## config.mk

```make
export PLATFORM = asap7
export DESIGN_NAME = fifo_sync_param
export DESIGN_NICKNAME = d
export VERILOG_FILES = /design/src/rtl/fifo_sync_param.sv
export SDC_FILE = /design/constraint.sdc
export NUM_CORES = 1
export LEC_CHECK = 0
export BUFFER_PORTS_ARGS = -buffer_cell BUFx2_ASAP7_75t_R
export CAP_MARGIN = 20
export CORE_MARGIN = 1
export CORE_UTILIZATION = 45
export CORNER = TC
export DETAILED_ROUTE_END_ITERATION = 6
export PLACE_DENSITY = 0.67
export SLEW_MARGIN = 20
export SYNTH_ARGS = -nofsm -noshare
export SYNTH_HDL_FRONTEND = slang
export SYNTH_SLANG_ARGS = --single-unit
```

## constraint.sdc

```tcl
# times in ps, capacitances in fF
create_clock -name clk -period 355 [get_ports clk]
set_input_delay 71 -clock clk [delete_from_list [all_inputs] [get_ports clk]]
set_output_delay 71 -clock clk [all_outputs]
set_load 2 [all_outputs]
```

## src/rtl/fifo_sync_param.sv

```systemverilog
// Parametrised single-clock FIFO with programmable almost-full/almost-empty thresholds,
// occupancy count, synchronous flush and a compile-time first-word-fall-through mode.
module fifo_sync_param #(
  parameter int unsigned FIFO_WIDTH = 16,
  parameter int unsigned FIFO_DEPTH = 8,
  parameter int unsigned AF_THRESH  = FIFO_DEPTH - 1,
  parameter int unsigned AE_THRESH  = 1,
  parameter int unsigned FWFT       = 0
) (
  input  logic                          clk,
  input  logic                          rst_n,
  input  logic                          i_flush,
  input  logic                          i_wr_en,
  input  logic                          i_rd_en,
  input  logic [FIFO_WIDTH-1:0]         i_data_in,
  output logic [FIFO_WIDTH-1:0]         o_data_out,
  output logic                          o_data_valid,
  output logic                          o_wr_ack,
  output logic                          o_overflow,
  output logic                          o_underflow,
  output logic                          o_full,
  output logic                          o_empty,
  output logic                          o_almostfull,
  output logic                          o_almostempty,
  output logic [$clog2(FIFO_DEPTH):0]   o_count
);

  localparam int unsigned PTR_W = $clog2(FIFO_DEPTH);
  localparam int unsigned CNT_W = PTR_W + 1;

  // Elaboration-time parameter sanity checks
  if (FIFO_DEPTH < 4 || (FIFO_DEPTH & (FIFO_DEPTH - 1)) != 0) begin : g_err_depth
    $error("fifo_sync_param: FIFO_DEPTH must be a power of 2 and >= 4");
  end
  if (AF_THRESH < 1 || AF_THRESH > FIFO_DEPTH - 1) begin : g_err_af
    $error("fifo_sync_param: AF_THRESH out of range 1..FIFO_DEPTH-1");
  end
  if (AE_THRESH < 1 || AE_THRESH > FIFO_DEPTH - 1) begin : g_err_ae
    $error("fifo_sync_param: AE_THRESH out of range 1..FIFO_DEPTH-1");
  end
  if (FIFO_WIDTH < 1) begin : g_err_width
    $error("fifo_sync_param: FIFO_WIDTH must be >= 1");
  end

  logic [FIFO_WIDTH-1:0] r_mem [FIFO_DEPTH];
  logic [PTR_W-1:0]      r_wr_ptr;
  logic [PTR_W-1:0]      r_rd_ptr;
  logic [CNT_W-1:0]      r_count;
  logic                  r_wr_ack;
  logic                  r_overflow;
  logic                  r_underflow;

  logic w_full;
  logic w_empty;
  logic w_wr_acc;
  logic w_rd_acc;

  assign w_full  = (r_count == CNT_W'(FIFO_DEPTH));
  assign w_empty = (r_count == '0);
  // Flush overrides both requests, so neither is accepted nor flagged as rejected
  assign w_wr_acc = i_wr_en & ~w_full & ~i_flush;
  assign w_rd_acc = i_rd_en & ~w_empty & ~i_flush;

  // Storage array: written on accepted writes only, never reset
  always_ff @(posedge clk) begin
    if (w_wr_acc) begin
      r_mem[r_wr_ptr] <= i_data_in;
    end
  end

  // Pointers and occupancy count
  always_ff @(posedge clk or negedge rst_n) begin
    if (!rst_n) begin
      r_wr_ptr <= '0;
      r_rd_ptr <= '0;
      r_count  <= '0;
    end else if (i_flush) begin
      r_wr_ptr <= '0;
      r_rd_ptr <= '0;
      r_count  <= '0;
    end else begin
      if (w_wr_acc) r_wr_ptr <= r_wr_ptr + PTR_W'(1);
      if (w_rd_acc) r_rd_ptr <= r_rd_ptr + PTR_W'(1);
      if (w_wr_acc && !w_rd_acc) begin
        r_count <= r_count + CNT_W'(1);
      end else if (w_rd_acc && !w_wr_acc) begin
        r_count <= r_count - CNT_W'(1);
      end
    end
  end

  // Single-cycle handshake/error pulses reporting the previous cycle's requests
  always_ff @(posedge clk or negedge rst_n) begin
    if (!rst_n) begin
      r_wr_ack    <= 1'b0;
      r_overflow  <= 1'b0;
      r_underflow <= 1'b0;
    end else begin
      r_wr_ack    <= w_wr_acc;
      r_overflow  <= i_wr_en & w_full & ~i_flush;
      r_underflow <= i_rd_en & w_empty & ~i_flush;
    end
  end

  if (FWFT != 0) begin : g_fwft
    // Head word is presented combinationally; zero while empty so reset shows 0
    assign o_data_out   = w_empty ? '0 : r_mem[r_rd_ptr];
    assign o_data_valid = ~w_empty;
  end else begin : g_reg_read
    logic [FIFO_WIDTH-1:0] r_data_out;
    logic                  r_data_valid;

    // Registered read: capture head word on an accepted read, hold otherwise
    always_ff @(posedge clk or negedge rst_n) begin
      if (!rst_n) begin
        r_data_out   <= '0;
        r_data_valid <= 1'b0;
      end else begin
        r_data_valid <= w_rd_acc;
        if (w_rd_acc) r_data_out <= r_mem[r_rd_ptr];
      end
    end

    assign o_data_out   = r_data_out;
    assign o_data_valid = r_data_valid;
  end

  assign o_wr_ack      = r_wr_ack;
  assign o_overflow    = r_overflow;
  assign o_underflow   = r_underflow;
  assign o_full        = w_full;
  assign o_empty       = w_empty;
  assign o_almostfull  = (r_count >= CNT_W'(AF_THRESH)) & ~w_full;
  assign o_almostempty = (r_count <= CNT_W'(AE_THRESH)) & ~w_empty;
  assign o_count       = r_count;

endmodule

```

## asap7_excerpts/config.mk

```make
# From asap7/config.mk (excerpt)
# A value set with ?= is a default, which the design's own settings replace.
export DONT_USE_CELLS          = *x1p*_ASAP7* *xp*_ASAP7*
export DONT_USE_CELLS          += SDF* ICG*
export IO_PLACER_H             ?= M4
export IO_PLACER_V             ?= M5
export MIN_ROUTING_LAYER       ?= M2
export MIN_CLK_ROUTING_LAYER   ?= M4
export MAX_ROUTING_LAYER       ?= M7
```

## asap7_excerpts/tech.lef

```lef
# From asap7/lef/asap7_tech_1x_201209.lef (excerpt)
LAYER M2
  TYPE ROUTING ;
  DIRECTION HORIZONTAL ;
  WIDTH 0.018 ;
  PITCH 0.045 0.036 ;
END M2
LAYER M3
  TYPE ROUTING ;
  DIRECTION VERTICAL ;
  PITCH 0.036 ;
  WIDTH 0.018 ;
END M3
LAYER M4
  TYPE ROUTING ;
  DIRECTION HORIZONTAL ;
  PITCH 0.048 ;
  WIDTH 0.024 ;
END M4
LAYER M5
  TYPE ROUTING ;
  DIRECTION VERTICAL ;
  PITCH 0.048 ;
  WIDTH 0.024 ;
END M5
LAYER M6
  TYPE ROUTING ;
  DIRECTION HORIZONTAL ;
  PITCH 0.064 ;
  WIDTH 0.032 ;
END M6
LAYER M7
  TYPE ROUTING ;
  DIRECTION VERTICAL ;
  PITCH 0.064 ;
  WIDTH 0.032 ;
  TYPE ROUTING ;
  DIRECTION VERTICAL ;
END M7
# From asap7/lef/asap7sc7p5t_28_R_1x_220121a.lef (excerpt)
SITE asap7sc7p5t
  CLASS CORE ;
  SIZE 0.054 BY 0.270 ;
END asap7sc7p5t
```

## asap7_excerpts/setRC.tcl

```tcl
# From asap7/setRC.tcl (excerpt)
# Resistance in kohm and capacitance in fF, per um of wire. Final timing uses extracted values instead.
set_layer_rc -layer M2 -resistance 4.62311E-02 -capacitance 1.84542E-01
set_layer_rc -layer M3 -resistance 3.63251E-02 -capacitance 1.53955E-01
set_layer_rc -layer M4 -resistance 2.03083E-02 -capacitance 1.89434E-01
set_layer_rc -layer M5 -resistance 1.93005E-02 -capacitance 1.71593E-01
set_layer_rc -layer M6 -resistance 1.18619E-02 -capacitance 1.76146E-01
set_layer_rc -layer M7 -resistance 1.25311E-02 -capacitance 1.47030E-01
set_wire_rc -signal -resistance 3.23151E-02 -capacitance 1.73323E-01
set_wire_rc -clock -resistance 5.13971E-02 -capacitance 1.44549E-01
```

## asap7_excerpts/cells.lib

```liberty
/* An excerpt, not the whole library; the values are those that the flow read. It holds, for a
   selection of cell families, the type with the most total area after synthesis of run 1. It also
   covers part of the worst setup path after synthesis of run 1. Delay tables are given for some
   arcs of that path. Units and nominal conditions, the same in each file, are given once. Other
   cells, attributes and tables are omitted. */
/* asap7/lib/NLDM/asap7sc7p5t_AO_RVT_TT_nldm_211120.lib.gz */
library (asap7sc7p5t_AO_RVT_TT_nldm_211120) {
  delay_model : table_lookup;
  capacitive_load_unit (1,ff);
  leakage_power_unit : "1pW";
  time_unit : "1ps";
  voltage_unit : "1V";
  nom_temperature : 25;
  nom_voltage : 0.7;
  operating_conditions (PVT_0P7V_25C) {
    process : 1;
    temperature : 25;
    voltage : 0.7;
  }
  lu_table_template (delay_template_7x7_x1) {
    variable_1 : input_net_transition;
    variable_2 : total_output_net_capacitance;
  }
  cell (AO211x2_ASAP7_75t_R) {
    area : 0.23328;
    pin (Y) {
      direction : output;
      function : "(A1 * A2) + (B) + (C)";
      timing () {
        related_pin : "A2";
        timing_sense : positive_unate;
        timing_type : combinational;
        cell_fall (delay_template_7x7_x1) {
          index_1 ("5, 10, 20, 40, 80, 160, 320");
          index_2 ("1.44, 2.88, 5.76, 11.52, 23.04, 46.08, 92.16");
          values ( \
            "23.9478, 27.4083, 33.1295, 43.2008, 62.2367, 99.7721, 174.65", \
            "25.2413, 28.7079, 34.4342, 44.5105, 63.5453, 101.078, 175.958", \
            "27.4297, 30.8908, 36.6227, 46.6959, 65.742, 103.277, 178.157", \
            "30.9921, 34.5087, 40.2125, 50.357, 69.4002, 106.94, 181.807", \
            "36.0542, 39.7079, 45.6873, 55.9627, 75.1567, 112.687, 187.577", \
            "42.7323, 46.6728, 52.9073, 63.4477, 82.7453, 120.381, 195.271", \
            "51.1438, 55.5638, 62.3083, 73.2824, 92.8651, 130.576, 205.586" \
          );
        }
      }
    }
    pin (A1) {
      direction : input;
      capacitance : 0.904652;
      rise_capacitance : 0.889725;
      fall_capacitance : 0.904652;
    }
    pin (A2) {
      direction : input;
      capacitance : 0.85239;
      rise_capacitance : 0.844793;
      fall_capacitance : 0.85239;
    }
    pin (B) {
      direction : input;
      capacitance : 0.820134;
      rise_capacitance : 0.806436;
      fall_capacitance : 0.820134;
    }
    pin (C) {
      direction : input;
      capacitance : 0.859869;
      rise_capacitance : 0.859869;
      fall_capacitance : 0.858046;
    }
  }
  cell (AO21x1_ASAP7_75t_R) {
    area : 0.08748;
    leakage_power () {
      value : 121.333;
    }
    pin (Y) {
      direction : output;
      function : "(A1 * A2) + (B)";
    }
    pin (A1) {
      direction : input;
      capacitance : 0.556025;
      rise_capacitance : 0.556025;
      fall_capacitance : 0.547479;
    }
    pin (A2) {
      direction : input;
      capacitance : 0.57002;
      rise_capacitance : 0.57002;
      fall_capacitance : 0.56961;
    }
    pin (B) {
      direction : input;
      capacitance : 0.570737;
      rise_capacitance : 0.56451;
      fall_capacitance : 0.570737;
    }
  }
}
/* asap7/lib/NLDM/asap7sc7p5t_INVBUF_RVT_TT_nldm_220122.lib.gz */
library (asap7sc7p5t_INVBUF_RVT_TT_nldm_211120) {
  lu_table_template (delay_template_7x7_x1) {
    variable_1 : input_net_transition;
    variable_2 : total_output_net_capacitance;
  }
  cell (BUFx3_ASAP7_75t_R) {
    area : 0.08748;
    pin (Y) {
      direction : output;
      function : "A";
      timing () {
        related_pin : "A";
        timing_sense : positive_unate;
        timing_type : combinational;
        cell_fall (delay_template_7x7_x1) {
          index_1 ("5, 10, 20, 40, 80, 160, 320");
          index_2 ("1.44, 2.88, 5.76, 11.52, 23.04, 46.08, 92.16");
          values ( \
            "16.6395, 18.8667, 22.6254, 29.2754, 41.9648, 67.0208, 116.975", \
            "18.3329, 20.5664, 24.3236, 30.9962, 43.6936, 68.7655, 118.733", \
            "22.0225, 24.2364, 27.9728, 34.4761, 47.1618, 72.2073, 122.171", \
            "28.2286, 30.5576, 34.4179, 41.1153, 53.6814, 78.6843, 128.637", \
            "36.802, 39.3076, 43.3931, 50.3196, 63.009, 88.0221, 137.98", \
            "48.5232, 51.374, 55.7983, 62.9923, 75.8811, 100.929, 150.946", \
            "64.3952, 67.6884, 72.6856, 80.5673, 93.6845, 118.575, 168.232" \
          );
        }
      }
    }
    pin (A) {
      direction : input;
      capacitance : 0.62959;
      rise_capacitance : 0.62959;
      fall_capacitance : 0.629566;
    }
  }
}
/* asap7/lib/NLDM/asap7sc7p5t_SEQ_RVT_TT_nldm_220123.lib */
library (asap7sc7p5t_SEQ_RVT_TT_nldm_220123) {
  cell (DFFHQNx1_ASAP7_75t_R) {
    area : 0.2916;
    leakage_power () {
      value : 229.737;
    }
    pin (QN) {
      direction : output;
      function : "IQN";
    }
    pin (CLK) {
      direction : input;
      capacitance : 0.474736;
      rise_capacitance : 0.474467;
      fall_capacitance : 0.474736;
    }
    pin (D) {
      direction : input;
      capacitance : 0.558822;
      rise_capacitance : 0.558822;
      fall_capacitance : 0.555706;
    }
    ff (IQN,IQNN) {
      clocked_on : "CLK";
      next_state : "!D";
    }
  }
}
/* asap7/lib/NLDM/asap7sc7p5t_SIMPLE_RVT_TT_nldm_211120.lib.gz */
library (asap7sc7p5t_SIMPLE_RVT_TT_nldm_211120) {
  cell (NAND2x1_ASAP7_75t_R) {
    area : 0.08748;
    leakage_power () {
      value : 91.2355;
    }
    pin (Y) {
      direction : output;
      function : "(!A) + (!B)";
    }
    pin (A) {
      direction : input;
      capacitance : 0.990183;
      rise_capacitance : 0.990183;
      fall_capacitance : 0.953971;
    }
    pin (B) {
      direction : input;
      capacitance : 0.990331;
      rise_capacitance : 0.988843;
      fall_capacitance : 0.990331;
    }
  }
}
```

; ---- Word level (Yosys, flattened, before mapping)
; Memories as Yosys holds them, arrays and structs flattened. A register that Yosys moved wholly into a read port is not among the register bits.
; Cells that the tools add are included.
[op_classes]
n_addsub = 4
n_lt_le_gt_ge = 2
eq_ne = 1
muxes = 9
bitwise = 13
reduce_logical = 9
[op_table]
columns = cell, count
row1 = two-way mux 3 bit, 4
row2 = two-way mux 4 bit, 3
row3 = AND 1 bit, 10
row4 = adder 3 x 1 -> 3 bit (second input constant), 2
row5 = adder 4 x 1 -> 4 bit (second input constant), 1
row6 = equality test 4 bit (second input constant), 1
row7 = greater-or-equal comparator 4 x 3 -> 1 bit (second input constant), 1
row8 = <= comparator 4 x 1 -> 1 bit (second input constant), 1
row9 = zero test 4 bit, 1
row10 = nonzero test 2 bit, 2
row11 = subtractor 4 x 1 -> 4 bit (second input constant), 1
row12 = zero test 1 bit, 3
row13 = NOT 1 bit, 3
row14 = nonzero test 3 bit, 1
row15 = logical AND 1 bit, 2
row16 = two-way mux 1 bit, 2
[word_totals]
register_bits = 14
ramBits = 128
input_bits = 21
output_inout_bits = 28
mem_count = 1
[mem_list]
columns = name, depth, word_bits, rd, rd_ports_with_merged_regs, wr, line_no
row1 = r_mem, 8, 16, 1, 1, 1, 45  ; logic [FIFO_WIDTH-1:0] r_mem [FIFO_DEPTH];

; ---- Logic depth before layout (Yosys ltp)
; Gate-level depths: netlist of run 1.
[logic_depth]
word_depth = 9
ltp_mapped = 9

; ---- Least setup slack after synthesis of run 1
; Ideal clock, no wire load.
[synth_timing]
kind = register to register
from = register r_count[2] (netlist: o_count[2])
to = memory r_mem[5][10]
setup_time_ps = 18.0
t_arrival_ps = 277.2
required_time_ps = 337.0
slack_ps = 59.8
path_stages_with_launch = 7
path_buffers = 1
cell_sequence = DFFASRHQNx1 > AND3x2 > AO211x2 > OR4x1 > BUFx3 > NAND2x1 > OA21x2
[synth_via]
elab_chain_len = 6
[synth_rtl]
columns = item, line_no
row1 = "start, declared", 48  ; logic [CNT_W-1:0] r_count;
row2 = "start signal, assigned", 85  ; r_count <= r_count + CNT_W'(1);
row3 = "start signal, assigned", 87  ; r_count <= r_count - CNT_W'(1);
row4 = equality test 4 bit, 58  ; assign w_full = (r_count == CNT_W'(FIFO_DEPTH));
row5 = NOT 1 bit, 61  ; assign w_wr_acc = i_wr_en & ~w_full & ~i_flush;
row6 = AND 1 bit (2 in series), 61
row7 = two-way mux 1 bit, 66  ; if (w_wr_acc) begin
row8 = two-way mux 1 bit (implied by the code), 67  ; r_mem[r_wr_ptr] <= i_data_in;
row9 = "end, declared", 45
; Every way passes these cells.

; ---- Final worst setup path of run 1
[layout_timing]
from = register r_count[0] (netlist: o_count[0])
to = output o_almostempty
[layout_via]
elab_chain_len = 3
word_cells_on_any_way = 4
[layout_rtl]
columns = item, line_no
row1 = branches (longest 2 deep; another with <= comparator 4 x 1 -> 1 bit), n/a
row2 = AND 1 bit (*), 134  ; assign o_almostempty = (r_count <= CNT_W'(AE_THRESH)) & ~w_empty;
row3 = "end, declared", 24  ; output logic o_almostempty,
; Mark *: on every way between the ends.

; ---- Use of the excerpt's cells after synthesis of run 1
[synth_cell_usage]
columns = cell_type, count, area_um2
row1 = DFFHQNx1, 128, 37.325
row2 = NAND2x1, 115, 10.060
row3 = AO21x1, 103, 9.010
row4 = BUFx3, 14, 1.225
row5 = AO211x2, 1, 0.233
row6 = other types (24), 464, 49.091
row7 = total, 825, 106.944

; ---- Cell delays on the worst setup path before layout of run 1
; Ideal clock, no wire load.
[synth_path_start]
kind = register to register
launch_clk_at_ps = 0.0
[synth_arcs]
columns = cell_type, arc, edges, input_transition_ps, fanout, load_fF, cell_delay_ps
row1 = DFFASRHQNx1, CLK -> QN, rise -> fall, 0.0, 7, 4.41, 72.6
row2 = AND3x2, C -> Y, fall -> fall, 47.8, 5, 3.92, 36.3
row3 = AO211x2, A2 -> Y, fall -> fall, 17.9, 9, 7.47, 39.2
row4 = OR4x1, D -> Y, fall -> fall, 30.6, 5, 3.77, 55.4
row5 = BUFx3, A -> Y, fall -> fall, 34.5, 10, 9.90, 37.4
row6 = NAND2x1, B -> Y, fall -> rise, 26.9, 1, 0.57, 14.0
row7 = OA21x2, B -> Y, rise -> rise, 16.8, 1, 0.56, 22.3
[synth_capture]
t_arrival_ps = 277.2
required_time_ps = 337.0
slack_ps = 59.8

==> metrics.yaml, run 1 <==
synth-simple-area-share_pct: 22.37
die_x_um: 17.42
cts.sinks: 158
layout_commonest_cell: "DFFHQNx1"
worst_pin_slew_ps: 211.3
fill_cells: 1178
cp.arrival_ps: 270
h-tree-depth: 4
synthAdderAreaFrac_pct: 0
fmax_mhz: 2934
synth_comb_area_leader: "simple AND/OR/NAND/NOR gates"
synth_compound_area_share_pct: 21.77
p_leak_uw: 0.1032
grt_max_degree: 131
r2r-start: "r_rd_ptr[1]$_DFFE_PN0P_"
holdBufCountCts: 0
vias: 7000
outcome: "finished, final reports clean"
powerDensity_nw_per_um2: 14050
layout-drive-gt1-share_pct: 26.61
pin_count: 49
cts_buffers: 17
drt_iter0_drc: 138
drc: 0
port_buffers: 48
fin_skew_ps: 6.514
relSlewSlack_pct: 33.97
grt_first_pass_wirelength_um: 3255
area_growth_pct: 9.570
ir_drop_mv: 4.911
drtPass1Iterations: 3
vias_per_cell: 7.035
synth-seq-cells: 158
finalMaxSlewViolations: 0
ant_nets: 0
synthCells: 825
rows: 56
clk_latency_ps: 86
wl_um: 2090
hold_class: "in -> async"
min_period_ps: 340.8
grt.total_usage_pct: 8.502
core_area_um2: 232.7
clk_pin_slew_worst_paths_ps: 16
nets: 891
postSynthAreaPerCell_um2: 0.1296
synth-seq-area-share_pct: 45.54
cts_resized: 0
maxCapViolCount: 0
netlist_area_um2: 106.9
fin_crit_sh_pct: 96.01
grt_overflow: 0
cts_tree: "done"
setup_tns_ps: 0
cp-start-kind: "flop"
dp_hpwl_um: 1355
critical_path_class: "reg -> out"
rsz0062_at_grt: "no"
cp_max_fo: 8
antenna_cells: 0
setup_viol: 0
ys.warnings.count: 1
place_inst: 963
required_ps: 284
routedWlPerCell_um: 2.101
crit_start: "o_count[0]$_DFFE_PN0P_"
start_util_pct: 45.96
final_cell_mix: "DFFHQNx1, NAND2x1, AO21x1"
timing.final.hold_violations: 0
ctsRootBufferMaster: "BUFx4"
synth.distinct_cells: 29
grt_pass1_vias: 6138
final_cells: 995
yosys.area_share.xor_xnor_pct: 0.4499
cp-end-kind: "primary output"
worstRegToRegCells: 4
postCtsSetupBuffers: 0
clk_path_buf_depth: 2
die_y_um: 17.42
gp_congestion: 0.5524
dieArea_um2: 303.3
-- cell families after synthesis --
kind of cell,count (synthesis)
simple gates,263
compound gates,228
buf+inv,172
flops,158
xor+xnor,3
other cells,1
-- state kept, by name, indices dropped and copies added, names as in the netlist --
name          flops
r_mem           128
o_data_out       16
o_count           4
r_rd_ptr          3
r_wr_ptr          3
o_data_valid      1
o_overflow        1
o_underflow       1
o_wr_ack          1
-- power by group --
part           internal [uW]  switching (uW)
clock                    318             204
sequential               667            62.5
combinational            217             178
-- layout make-up --
type,instances,area [um2],area share (%)
clock buffer,26,5.322,4.542
clock inverter,6,0.4811,0.4106
inverter,97,4.287,3.658
multi-input combinational,494,47.69,40.70
sequential,158,48.70,41.56
tap,112,3.266,2.787
tie,30,1.312,1.120
timing repair buffer,72,6.124,5.226
-- Yosys cell counts, drive strengths merged --
cell	count	area share, %
DFFHQN	128	35
NAND2	115	9.4
AO21	103	8.4
INV	97	4.0
BUF	75	5.8
OA211	66	7.2
NOR2	52	4.3
AND4	39	3.8
OA21	33	3.1
DFFASRHQN	30	11
AND2	22	1.8
OR4	20	1.9
OAI21	19	2.1
AND3	7	0.59
OR3	7	0.57
AO32	3	0.33
AOI21	2	0.22
XOR2	2	0.30
AO211	1	0.22
AOI211	1	0.16
OR2	1	0.082
TIEHI	1	0.041
XNOR2	1	0.15
-- stage by stage --
stage / setup WS [ps] / power, uW / util [%] / cell area (um2) / hold slack, ps
6_report: 14.16 / 1646 / 50.36 / 117.2 / 3.523
5_1_grt: 2.472 / 1693 / 50.36 / 117.2 / 4.355
4_1_cts: 12.24 / 1653 / 50.36 / 117.2 / 5.623
3_5_place_dp: 52.99 / 1141 / 47.86 / 111.4 / 51.95
3_3_place_gp: 53.49 / 1139 / 47.86 / 111.4 / 51.51
2_1_floorplan: 59.81 / 1071 / - / 108.2 / 49.84
-- critical path, cell delays in order (launching register included) --
cell and delay [ps]:
DFFASRHQNx1 63, BUFx3 29, INVx1 33, AND4x1 38, BUFx2 22
-- path summary, 6_finish.rpt --
check | end | slack [ps]
min in group clk | o_underflow$_DFF_PN0_ | 10
setup reg to reg | o_data_out[14]$_DFFE_PN0P_ | 26
hold reg to reg | r_mem[6][0]$_DFFE_PP_ | 52
max in group asynchronous | r_wr_ptr[0]$_DFFE_PN0P_ | 310
hold / removal | o_data_out[9]$_DFFE_PN0P_ | 4
setup / recovery | o_almostempty | 14
-- metal layers --
layer | track usage, % | wire, um | share of wire, % | vias to the layer above
M6 | 0 | 0 | 0 | 0
M1 | - | - | - | 2807
M4 | 2.675 | 190 | 9.1 | 35
M7 | 0 | 0 | 0 | -
M2 | 22.04 | 935 | 45 | 3831
M3 | 15.37 | 939 | 45 | 327
M5 | 1.711 | 25 | 1.2 | 0
No activity file was read; power rests on OpenSTA's default activity.
==> inputs of run 2 (changes only) <==
--- a/config.mk
+++ b/config.mk
@@ -11,8 +11,10 @@
 export CORE_UTILIZATION = 45
 export CORNER = TC
 export DETAILED_ROUTE_END_ITERATION = 6
+export MAX_ROUTING_LAYER = M5
 export PLACE_DENSITY = 0.67
 export SLEW_MARGIN = 20
 export SYNTH_ARGS = -nofsm -noshare
 export SYNTH_HDL_FRONTEND = slang
 export SYNTH_SLANG_ARGS = --single-unit
+export TNS_END_PERCENT = 1
==> run 2 against run 1 <==
  * The flow now finishes with violations (negative setup slack)
  * Non-clock buffer count shrank 1
  * Via count grew 0.47%
  * Critical endpoint is now o_data_out[14]$_DFFE_PN0P_
  * Worst setup slack lost 23 ps
  * Combinational power is essentially flat
  * Clock-buffer cell count shrank 2
  * Hold slack gained 0.64 ps
  * Global-route usage grew 2.5 points
  * Die area is the same
  * Wire length shrank 1.1%
  * Sequential power is essentially flat
==> metrics.yaml, run 2 (same netlist as run 1, synthesis figures left out) <==
grt_pass1_vias: 6226  # +1.4%
ctsRootBufferMaster: "BUFx4"
timing.final.hold_violations: 0  # unchanged
grt_first_pass_wirelength_um: 3267  # +0.37%
hold_class: "in -> async"
nets: 890  # -0.11%
min_period_ps: 363.8  # +22.93 ps
m2_usage_pct: 21.87  # -0.17 points
ir_drop_mv: 4.316  # -12%
required_ps: 432  # +148 ps
grt.total_usage_pct: 10.97  # +2.5 points
r2r-start: "r_rd_ptr[1]$_DFFE_PN0P_"
setup_viol: 2  # +2
finalMaxSlewViolations: 0  # unchanged
powerDensity_nw_per_um2: 13750  # -2.1%
cp_max_fo: 130  # +122
postCtsSetupBuffers: 0  # unchanged
dpl-instance-area_um2: 111.3  # about the same
drt_iter0_drc: 135  # -2.2%
holdBufCountCts: 0  # unchanged
drtPass1Iterations: 3  # unchanged
core_area_um2: 232.7  # unchanged
cts_buffers: 17  # unchanged
multi_input_area_um2: 47.69  # unchanged
cts.sinks: 158  # unchanged
wl_um: 2067  # -1.1%
vias: 7033  # +0.47%
dieArea_um2: 303.3  # unchanged
vias_per_cell: 7.075  # +0.57%
area_growth_pct: 8.957
grt_max_degree: 131  # unchanged
seqCellArea_um2: 48.70  # unchanged
ant_nets: 0  # unchanged
rsz0062_at_grt: "no"
cp.arrival_ps: 441  # +171 ps
die_y_um: 17.42  # unchanged
drc: 0  # unchanged
total_power_uw: 1602  # -2.7%
h-tree-depth: 4  # unchanged
crit_start: "r_rd_ptr[1]$_DFFE_PN0P_"
final_cell_area_um2: 116.5  # -0.56%
port_buffers: 48  # unchanged
clk_latency_ps: 85  # about the same
final_cell_mix: "DFFHQNx1, NAND2x1, AO21x1"
grt_overflow: 0  # unchanged
hold_ws_ps: 4.162  # +0.6393 ps
p_leak_uw: 0.1020  # -1.2%
fin_crit_sh_pct: 102.5  # +6.5 points
dp_hpwl_um: 1333  # -1.7%
outcome: "finished with violations"
layout_commonest_cell: "DFFHQNx1"
fmax_mhz: 2749  # -6.3%
fin_skew_ps: 5.381  # -1.133 ps
maxCapViolCount: 0  # unchanged
largest_reg_flops: 128  # unchanged
die_x_um: 17.42  # unchanged
worst_slack_ps: -8.773  # -22.93 ps
routedWlPerCell_um: 2.079  # -1.0%
cp-end-kind: "flop"
cp-start-kind: "flop"
critical_path_class: "reg -> reg"
pin_count: 49  # unchanged
start_util_pct: 45.96  # unchanged
grt_use_m3_pct: 15.28  # -0.089 points
layout-drive-gt1-share_pct: 26.53  # -0.083 points
cts_tree: "done"
gp_congestion: 0.5761  # +4.3%
grt_use_m4_pct: 2.507  # -0.17 points
cts_resized: 0  # unchanged
violations: "negative setup slack"
antenna_cells: 0  # unchanged
clk_pin_slew_worst_paths_ps: 16  # about the same
grt-busiest-layer: "M2"
worst_pin_slew_ps: 288.6  # +77.27 ps
clk_path_buf_depth: 2  # unchanged
relSlewSlack_pct: 9.817  # -24 points
fill_cells: 1202  # +2.0%
largest_register: "r_mem"
rows: 56  # unchanged
run 2: changes by cell type in the layout (fill, tap and decap cells not counted), sizes merged:
cell  before  now
BUF       98   95
INV      103  105
run 2: critical path, stage by stage, from the launching register on:
cell and delay, ps:
DFFASRHQNx1 68, BUFx24 37, OA211x2 83, OR4x1 52, AO21x1 27
run 2: area by class of cell:
type | count | share of cell area [%]
timing repair buffer | 71 | 5.180
clock buffer | 24 | 3.941
sequential | 158 | 41.79
tap | 112 | 2.803
clock inverter | 8 | 0.5506
tie | 30 | 1.126
multi-input combinational | 494 | 40.93
inverter | 97 | 3.679
run 2: worst paths after layout:
check                                              to  slack (ps)  cells past startpoint
min in group clk                o_underflow$_DFF_PN0_          12                      2
max in group asynchronous      o_count[3]$_DFFE_PN0P_         311                      1
min                         o_data_out[9]$_DFFE_PN0P_           4                      1
max                        o_data_out[14]$_DFFE_PN0P_          -9                      4
min reg2reg                    r_mem[6][15]$_DFFE_PP_          52                      1
max reg2reg                o_data_out[14]$_DFFE_PN0P_          -9                      4
run 2: per-layer routing:
layer,wire [um],vias up
M1,-,2805
M2,928,3881
M3,933,314
M4,179,33
M5,26,0
M6,0,0
M7,0,-
run 2: through the flow:
step / util [%] / instances / setup WS (ps) / setup TNS [ps]
after floorplan: - / 854 / 59.81 / 0
after global placement: 47.83 / 962 / 50.84 / 0
after detailed placement: 47.83 / 962 / 49.24 / 0
after CTS: 50.08 / 994 / 15.38 / 0
after global routing: 50.08 / 994 / 4.786 / 0
final: 50.08 / 994 / -8.773 / -11.27
run 2: power by group:
group	internal (uW)	switching, uW
logic	217	177
registers	667	62.2
clock network	273	204
total	1160	444
==> inputs of run 3 (changes only) <==
--- a/config.mk
+++ b/config.mk
@@ -7,6 +7,7 @@
 export LEC_CHECK = 0
 export BUFFER_PORTS_ARGS = -buffer_cell BUFx2_ASAP7_75t_R
 export CAP_MARGIN = 20
+export CORE_ASPECT_RATIO = 0.7
 export CORE_MARGIN = 1
 export CORE_UTILIZATION = 45
 export CORNER = TC
==> run 3 against run 2 <==
  * The run now ends clean
  * Critical endpoint is now o_almostempty
  * Largest power group unchanged
  * Highest routed layer unchanged
  * Flip-flop and latch count unchanged
  * Hold slack improved by 3.6 ps
  * Non-clock buffer count decreased by 2
==> metrics.yaml, run 3 (same netlist as run 1, synthesis figures left out) <==
layout-drive-gt1-share_pct: 26.36  # -0.17 points
cp.arrival_ps: 271  # -170 ps
timing.final.hold_violations: 0  # unchanged
r2r-start: "o_count[3]$_DFFE_PN0P_"
hold_class: "in -> async"
ir_drop_mv: 4.058  # -6.0%
powerDensity_nw_per_um2: 13690  # -0.45%
cp-start-kind: "flop"
m2_length_um: 935  # +0.75%
cp-end-kind: "primary output"
layout_commonest_cell: "DFFHQNx1"
h-tree-depth: 4  # unchanged
grt.total_usage_pct: 11.00  # +0.032 points
die_y_um: 14.90  # -14%
clk_path_buf_depth: 2  # unchanged
fin_crit_sh_pct: 96.36  # -6.1 points
dr_wl_m4_um: 149  # -17%
core_area_um2: 233.0  # +0.13%
setup_tns_ps: 0  # +11.27 ps
vias_per_cell: 7.220  # +2.0%
grt_first_pass_wirelength_um: 3202  # -2.0%
port_buffers: 48  # unchanged
m3RoutedLength_um: 922  # -1.2%
fill_cells: 1218  # +1.3%
fin_skew_ps: 5.140  # -0.2412 ps
setup_viol: 0  # -2
cts_resized: 0  # unchanged
cts_tree: "done"
cp_max_fo: 8  # -94%
gp_congestion: 0.5869  # +1.9%
rows: 47  # -16%
critical_path_class: "reg -> out"
pre_cts_slack_ps: 36.50  # -12.74 ps
worst_pin_slew_ps: 137.9  # -150.7 ps
dieArea_um2: 304.3  # +0.32%
rsz0062_at_grt: "no"
clk_latency_ps: 85  # about the same
finalMaxSlewViolations: 0  # unchanged
start_util_pct: 45.90  # -0.057 points
required_ps: 284  # -148 ps
holdBufCountCts: 0  # unchanged
rrSetupSlack_ps: 36  # +45 ps
grt_max_degree: 87  # -34%
nets: 888  # -0.22%
cts_buffers: 17  # unchanged
area_growth_pct: 8.153
ctsRootBufferMaster: "BUFx4"
clk_pin_slew_worst_paths_ps: 17  # about the same
drt_iter0_drc: 181  # +34%
maxCapViolCount: 0  # unchanged
largest_reg_flops: 128  # unchanged
worst_slack_ps: 12.93  # +21.71 ps
antenna_cells: 0  # unchanged
min_period_ps: 342.1  # -21.71 ps
crit_start: "o_count[0]$_DFFE_PN0P_"
routedWlPerCell_um: 2.118  # +1.9%
relSlewSlack_pct: 56.90  # +47 points
grt_pass1_vias: 6182  # -0.71%
p_leak_uw: 0.1015  # -0.50%
hold_ws_ps: 7.756  # +3.594 ps
grt_overflow: 0  # unchanged
die_x_um: 20.43  # +17%
outcome: "finished, final reports clean"
total_power_uw: 1583  # -1.2%
drtPass1Iterations: 4  # +1
wl_um: 2063  # -0.19%
largest_register: "r_mem"
dp_hpwl_um: 1324  # -0.62%
ant_nets: 0  # unchanged
final_cell_mix: "DFFHQNx1, NAND2x1, AO21x1"
pin_count: 49  # unchanged
drc: 0  # unchanged
vias: 7032  # -0.014%
fmax_mhz: 2923  # +6.3%
postCtsSetupBuffers: 0  # unchanged
cts.sinks: 158  # unchanged
-- run 3: path summary, 6_finish.rpt --
check                                             to  cells past startpoint
setup / recovery                       o_almostempty                      4
hold / removal             o_data_out[2]$_DFFE_PN0P_                      1
setup reg to reg               r_mem[0][9]$_DFFE_PP_                      7
hold reg to reg               r_mem[6][14]$_DFFE_PP_                      1
max in group asynchronous  o_data_out[8]$_DFFE_PN0P_                      1
min in group clk                o_overflow$_DFF_PN0_                      2
-- run 3: per-layer routing --
metal  up-vias  part of all wire [%]  track usage [%]
M1        2801                     -                -
M2        3873                    45            21.60
M3         298                    45            15.06
M4          60                   7.2            2.519
M5           0                   2.7            2.458
M6           0                     0                -
M7           -                     0                -
-- run 3: layout make-up --
type                       instances  area, um2  share of cell area, %
multi-input combinational        494      47.69                  41.23
clock inverter                    11     0.9914                 0.8572
clock buffer                      21      4.024                  3.479
tie                               30      1.312                  1.135
timing repair buffer              69      5.919                  5.118
sequential                       158      48.70                  42.10
tap                               94      2.741                  2.370
inverter                          97      4.287                  3.706
-- run 3: where the power goes --
| group | switching [uW] | internal (uW) | leakage, uW | total (uW) |
|---|---|---|---|---|
| Clock | 214 | 248 | 0.00713 | 462 |
| Combinational | 176 | 216 | 0.0612 | 392 |
| Sequential | 62.2 | 667 | 0.0332 | 729 |
-- run 3: per-stage QoR --
step | cell area (um2) | instances | utilization [%]
6_report | 115.7 | 974 | 49.64
5_1_grt | 115.7 | 974 | 49.64
4_1_cts | 115.7 | 974 | 49.64
3_5_place_dp | 110.6 | 942 | 47.49
3_3_place_gp | 110.6 | 942 | 47.49
2_1_floorplan | 108.2 | 854 | -
-- run 3: critical path: stages, from the launching register on --
cell and delay, ps:
DFFASRHQNx1 62, BUFx3 29, INVx1 33, AND4x1 39, BUFx2 22
